<file path="src/rtl/rvc_asap_5pl_fpga_in.sv">
// rvc_asap_5pl_fpga_in: conditions the raw board push-buttons and slide
// switches before they reach the control-register memory. Each of the 12
// channels (Button_0, Button_1, Switch[9:0]) is passed through a 2-flop
// synchronizer and then a per-bit debounce counter. The accepted level drives
// the outputs directly from flops. Buttons also get a registered one-cycle
// press pulse on each accepted 0->1 transition.
//
// Optional feature macro: RVC_ASAP_DEBOUNCE_EN. When it is defined, a channel
// accepts a new level only after the synchronized value has differed from the
// accepted level for DB_LIMIT consecutive cycles. When it is undefined, the
// counters are not built and the accepted level simply follows the
// synchronizer output one cycle later.
//
// There is no handshake. Every output is a plain level, or a one-cycle
// pulse, and is valid on every cycle after reset is released. The consumer
// may sample the outputs on any cycle.
module rvc_asap_5pl_fpga_in #(
    parameter int DB_CNT_W       = 16,
    parameter int DB_LIMIT       = 50000,
    parameter int BTN_ACTIVE_LOW = 1
) (
    input  logic       Clock,
    input  logic       Rst,
    input  logic       Button_0_raw,
    input  logic       Button_1_raw,
    input  logic [9:0] Switch_raw,
    output logic       Button_0,
    output logic       Button_1,
    output logic [9:0] Switch,
    output logic       Button_0_press,
    output logic       Button_1_press
);

    localparam int   NCH     = 12;
    localparam logic BTN_INV = (BTN_ACTIVE_LOW != 0);

    // Channel map: bit 0 = Button_0, bit 1 = Button_1, bits 11:2 = Switch[9:0].
    logic [NCH-1:0] ch_in;
    logic [NCH-1:0] s1;
    logic [NCH-1:0] s2;
    logic [NCH-1:0] stable;
    logic [NCH-1:0] stable_next;
    logic [1:0]     press;

    // DB_LIMIT must be at least 1, and DB_LIMIT-1 must fit in the counter.
    if (DB_LIMIT < 1 || 64'(DB_LIMIT) >= (64'd1 << DB_CNT_W)) begin : g_bad_cfg
        $error("rvc_asap_5pl_fpga_in: DB_LIMIT out of range for DB_CNT_W");
    end

    // Buttons are normalised so that 1 always means pressed. Switches pass through unchanged.
    assign ch_in = {Switch_raw, Button_1_raw ^ BTN_INV, Button_0_raw ^ BTN_INV};

    for (genvar i = 0; i < NCH; i++) begin : g_ch
`ifdef RVC_ASAP_DEBOUNCE_EN
        logic [DB_CNT_W-1:0] cnt;
        logic [DB_CNT_W-1:0] cnt_nxt;
        logic                lvl_nxt;

        // Count consecutive cycles of disagreement. Accept the new level when the count reaches the limit.
        always_comb begin
            lvl_nxt = stable[i];
            cnt_nxt = cnt;
            if (s2[i] == stable[i]) begin
                cnt_nxt = '0;
            end else if (cnt == DB_CNT_W'(DB_LIMIT - 1)) begin
                lvl_nxt = s2[i];
                cnt_nxt = '0;
            end else begin
                cnt_nxt = cnt + 1'b1;
            end
        end

        // Per-channel debounce counter. A reset discards any partial count.
        always_ff @(posedge Clock or posedge Rst) begin
            if (Rst) begin
                cnt <= '0;
            end else begin
                cnt <= cnt_nxt;
            end
        end

        assign stable_next[i] = lvl_nxt;
`else
        assign stable_next[i] = s2[i];
`endif
    end

    // Two-flop synchronizer and the accepted level for all channels.
    always_ff @(posedge Clock or posedge Rst) begin
        if (Rst) begin
            s1     <= '0;
            s2     <= '0;
            stable <= '0;
        end else begin
            s1     <= ch_in;
            s2     <= s1;
            stable <= stable_next;
        end
    end

    // The press pulse is registered. It rises on the same edge as the accepted button level.
    always_ff @(posedge Clock or posedge Rst) begin
        if (Rst) begin
            press <= '0;
        end else begin
            press <= stable_next[1:0] & ~stable[1:0];
        end
    end

    assign Button_0       = stable[0];
    assign Button_1       = stable[1];
    assign Switch         = stable[11:2];
    assign Button_0_press = press[0];
    assign Button_1_press = press[1];

endmodule
</file>
<file path="config.mk">
export PLATFORM = asap7
export DESIGN_NAME = rvc_asap_5pl_fpga_in
export DESIGN_NICKNAME = d
export VERILOG_FILES = /design/src/rtl/rvc_asap_5pl_fpga_in.sv
export SDC_FILE = /design/constraint.sdc
export NUM_CORES = 1
export LEC_CHECK = 0
export BUFFER_PORTS_ARGS = -buffer_cell BUFx2_ASAP7_75t_R
export CELL_PAD_IN_SITES_DETAIL_PLACEMENT = 1
export CELL_PAD_IN_SITES_GLOBAL_PLACEMENT = 1
export CORE_ASPECT_RATIO = 1.4
export CORE_UTILIZATION = 40
export CORNER = BC
export CTS_BUF_LIST = BUFx4_ASAP7_75t_R BUFx8_ASAP7_75t_R
export DETAILED_ROUTE_END_ITERATION = 8
export PLACE_DENSITY = 0.82
export SETUP_SLACK_MARGIN = 2.0
export SLEW_MARGIN = 25
export SYNTH_ARGS = -nofsm -noshare
export SYNTH_HDL_FRONTEND = slang
export SYNTH_SLANG_ARGS = --single-unit
</file>
<file path="constraint.sdc">
# times in ps, capacitances in fF
create_clock -name Clock -period 160 [get_ports Clock]
set_input_delay 16 -clock Clock [delete_from_list [all_inputs] [get_ports Clock]]
set_output_delay 16 -clock Clock [all_outputs]
set_load 5 [all_outputs]
</file>
== Word level (Yosys, flattened, before mapping) ==
Cells that the tools add are included.
Widths: inputs -> output; s select.

* Output and inout bits: 14
* Input bits: 14
* Word-level logic and storage cells: 8
* Register bits: 38

* Bitwise gates (word level): 4

{| class="wikitable"
|+ Operator list
! kind !! number
|-
| $and 2x2->2 || 1
|-
| $not 1->1 || 2
|-
| $not 2->2 || 1
|}

== Logic depth before layout (Yosys ltp) ==
* Depth in word-level cells: 2
* Depth in mapped cells: 2
* Depth with buffers taken out: 2

== Worst setup path after synthesis ==
Ideal clock, no wire load.

* Path kind: reg-to-reg
* Start point: register s2[0]
* End point: register press[0]
* Buffers on the path: 0
* Path slack: 80.5 ps
* Data required time: 145.5 ps
* Library setup time: 14.5 ps
* Cell stages (with the launch flop): 3
* Arrival: 65.0 ps
* Period minus slack after synthesis: 79.5 ps
* Path through: DFFASRHQNx1 INVx4 AND2x4

* Word-level cells in the longest chain between the ends: 1

{| class="wikitable"
|+ Ends and longest elaborated chain
! element !! RTL line !! RTL
|-
| from (decl) || 40 || <nowiki>logic [NCH-1:0] s2;</nowiki>
|-
| from (signal assigned) || 92 || <nowiki>s2 <= '0;</nowiki>
|-
| from (signal assigned) || 96 || <nowiki>s2 <= s1;</nowiki>
|-
| $and 2x2->2 || 106 || <nowiki>press <= stable_next[1:0] & ~stable[1:0];</nowiki>
|-
| to (signal assigned) || 106 ||
|-
| to (decl) || 43 || <nowiki>logic [1:0] press;</nowiki>
|}

Every way passes these cells.

== Worst setup path in the final report ==
* Start point: register stable[0]
* End point: output port Button_0

{| class="wikitable"
|+ RTL lines
! element !! RTL line !! RTL
|-
| from (decl) || 41 || <nowiki>logic [NCH-1:0] stable;</nowiki>
|-
| from (signal assigned) || 97 || <nowiki>stable <= stable_next;</nowiki>
|-
| to (decl) || 27 || <nowiki>output logic Button_0,</nowiki>
|}

No word-level cell between the ends.

==> out/metrics.yaml <==
placed_design:
  hpwl_microns: 168.7
  place_congestion: 0.5175
  port-buffer-count: 27
clocking:
  cts.clk_slew.worst_paths_ps: 16
  cts_resized: 0
  clock_sinks: 38
  cts_buffer_depth: 2
  cts_made_buffers: 5
  cts_tree: "done"
  cts-root-buf: "BUFx4"
  cts_htree_levels: 2
  cts_setup_buffers: 0
  clock_latency_ps: 41
route:
  antenna_left: 0
  drc: 0
  viasPerCell: 4.090
  routedWlPerCell_microns: 1.204
  first_iter_violations: 60
  m2_length_microns: 97
  drt_wl_total_microns: 295
  detail_route.first_pass.iterations: 2
  vias: 1002
  wl_m3_microns: 162
  m4_length_microns: 24
floorplanning:
  die-area_sq_um: 71.70
  die_y_microns: 9.627
  coreArea_sq_um: 39.37
  ioPinCount: 28
  initial_core_util: 0.4222
  dieWidth_microns: 7.448
  row_count: 27
job:
  cap_violations: 0
worst_setup_path:
  crit_type: "reg -> out"
  path_max_fanout: 2
  start_kind: "register"
  worst_path_largest_cell_delay_ps: 46
  cp.arrival_ps: 116
  cp.required_ps: 144
  end_kind: "output port"
  path_cells: "INVx1 > BUFx2"
  slowest_stage: "DFFASRHQNx1"
  r2r_cells: 2
timing:
  drv_slew: 0
  fmax_ghz: 7.603
  clock-skew-final_ps: 2.518
  finalCritPeriodShare: 0.8221
  setup_viol: 0
  fin_tns_setup_ps: 0
  rsz0062_at_grt: "no"
  hold_viol: 0
  relSlewSlack: 0.7554
  tightestPinTransition_ps: 78.26
  timing.hold.ws_ps: 4.165
  fin_crit_ps: 131.5
logic_synthesis:
  syn_avg_cell_area_sq_um: 0.2027
  synth-seq-cells: 38
  syn_inst: 82
  netlist_area_sq_um: 16.62
  ys_seq_area_frac: 0.8667
  synth_comb_area_leader: "buffers and inverters"
  synth-simple-area-share: 0.01754
  synth-compound-area-share: 0
  synthAdderAreaFrac: 0
  synth_xor_area_frac: 0
  synth.distinct_cells: 5
  synth_warnings: 1
global_route:
  grt_max_degree: 39
  grt_pass1_vias: 1034
  grt_pass1_wl_microns: 509
  grt.overflow.total: 0
  globalRouteTotalUtil: 0.05948
finish:
  nets: 204
  area_delta_synth_final_pct: 52.46
  drive_above_1_share: 0.3979
  fillCellCount: 312
  antenna_cells: 0
min_path:
  hold_path.class: "in -> async"
power_and_ir_drop:
  pwr-share-comb: 0.122
  leakagePower_uw: 0.009121
  p_sw_uw: 159.9
  power_density_nw_per_um2: 24020
  ir_drop_mv: 10.49
  power_frac_seq: 0.501
  clkPwrFrac: 0.377
  swShare: 0.2628
  p_int_uw: 448.6
outcome:
  status: "completed"
[state kept, by name (all words and copies together) (netlist names)]
name / count
stable: 12
s1: 12
press: 2
s2: 12
[synth_stat cells]
cell type / count / area, sq um
AND2x4: 2 / 0.2916
INVx4: 2 / 0.1750
TIEHIx1: 1 / 0.04374
INVx1: 39 / 1.706
DFFASRHQNx1: 38 / 14.41
[critical path: cells and delay by family (launching register included)]
kind / cells / cell delay, ps
buffers and inverters: 2 / 29
DFF: 1 / 46
[stage by stage]
step / instances / util / total power (uW) / worst slack, ps / cell area (sq um)
2_1_floorplan: 119 / - / 346.6 / 80.50 / 18.24
3_3_place_gp: 201 / 0.5556 / 363.3 / 73.94 / 21.87
6_report: 245 / 0.6437 / 608.6 / 28.47 / 25.34
4_1_cts: 245 / 0.6437 / 608.3 / 26.94 / 25.34
5_1_grt: 245 / 0.6437 / 628.7 / 24.25 / 25.34
3_5_place_dp: 201 / 0.5556 / 365.1 / 72.31 / 21.87
[final timing paths]
path / startpoint / to / slack [ps]
hold / removal: Rst / s2[8] / 4
min in group Clock: Switch_raw[5] / s1[7] / 8
max in group asynchronous: Rst / stable[1] / 138
setup / recovery: stable[0] / Button_0 / 28
hold reg to reg: s2[8] / stable[8] / 30
setup reg to reg: s2[0] / press[0] / 76
[power groups by stage]
stage	clock network (uW)	registers (uW)	logic [uW]
3_5_place_dp	0	312	53.4
4_1_cts	231	305	72.2
6_report	230	305	74.1
3_3_place_gp	0	311	52.2
5_1_grt	245	305	78.5
2_1_floorplan	0	311	35.3
[metal layers]
layer	track usage	part of all wire	up-vias
M3	0.1259	0.55	63
M5	0.02730	0.034	0
M1	-	-	381
M4	0.02691	0.081	15
M6	0	0	0
M7	0	0	-
M2	0.1113	0.33	543
[timing repair]
item,in CTS,in global routing
endpoints found under the setup margin,0,0
hold buffers,36,0
endpoints found under the hold margin,12,0
[cells by family (layout without fill, tap and decap cells)]
| kind of cell | after synthesis | in the layout |
|---|---|---|
| buffers and inverters | 41 | 113 |
| flip-flops | 38 | 38 |
| other | 1 | 38 |
| AND/OR/NAND/NOR | 2 | 2 |
[cells in the final DEF (no fill, tap or decap)]
cell / synthesis / layout
BUFx3: 0 / 1
INVx2: 0 / 1
BUFx4: 0 / 6
AND2x4: 2 / 2
DFFASRHQNx1: 38 / 38
INVx4: 2 / 2
BUFx2: 0 / 63
BUFx8: 0 / 1
INVx1: 39 / 39
TIEHIx1: 1 / 38
[cell type report]
cell class	instances	area, sq um	area share
Tie cell	38	1.662	0.06559
Multi-Input combinational cell	2	0.2916	0.01151
Clock buffer	7	0.7873	0.03107
Timing Repair Buffer	64	4.680	0.1847
Clock inverter	1	0.05832	0.002301
Inverter	41	1.881	0.07422
Tap cell	54	1.575	0.06214
Sequential cell	38	14.41	0.5685
Note: power is estimated with default switching activity, not from simulation.
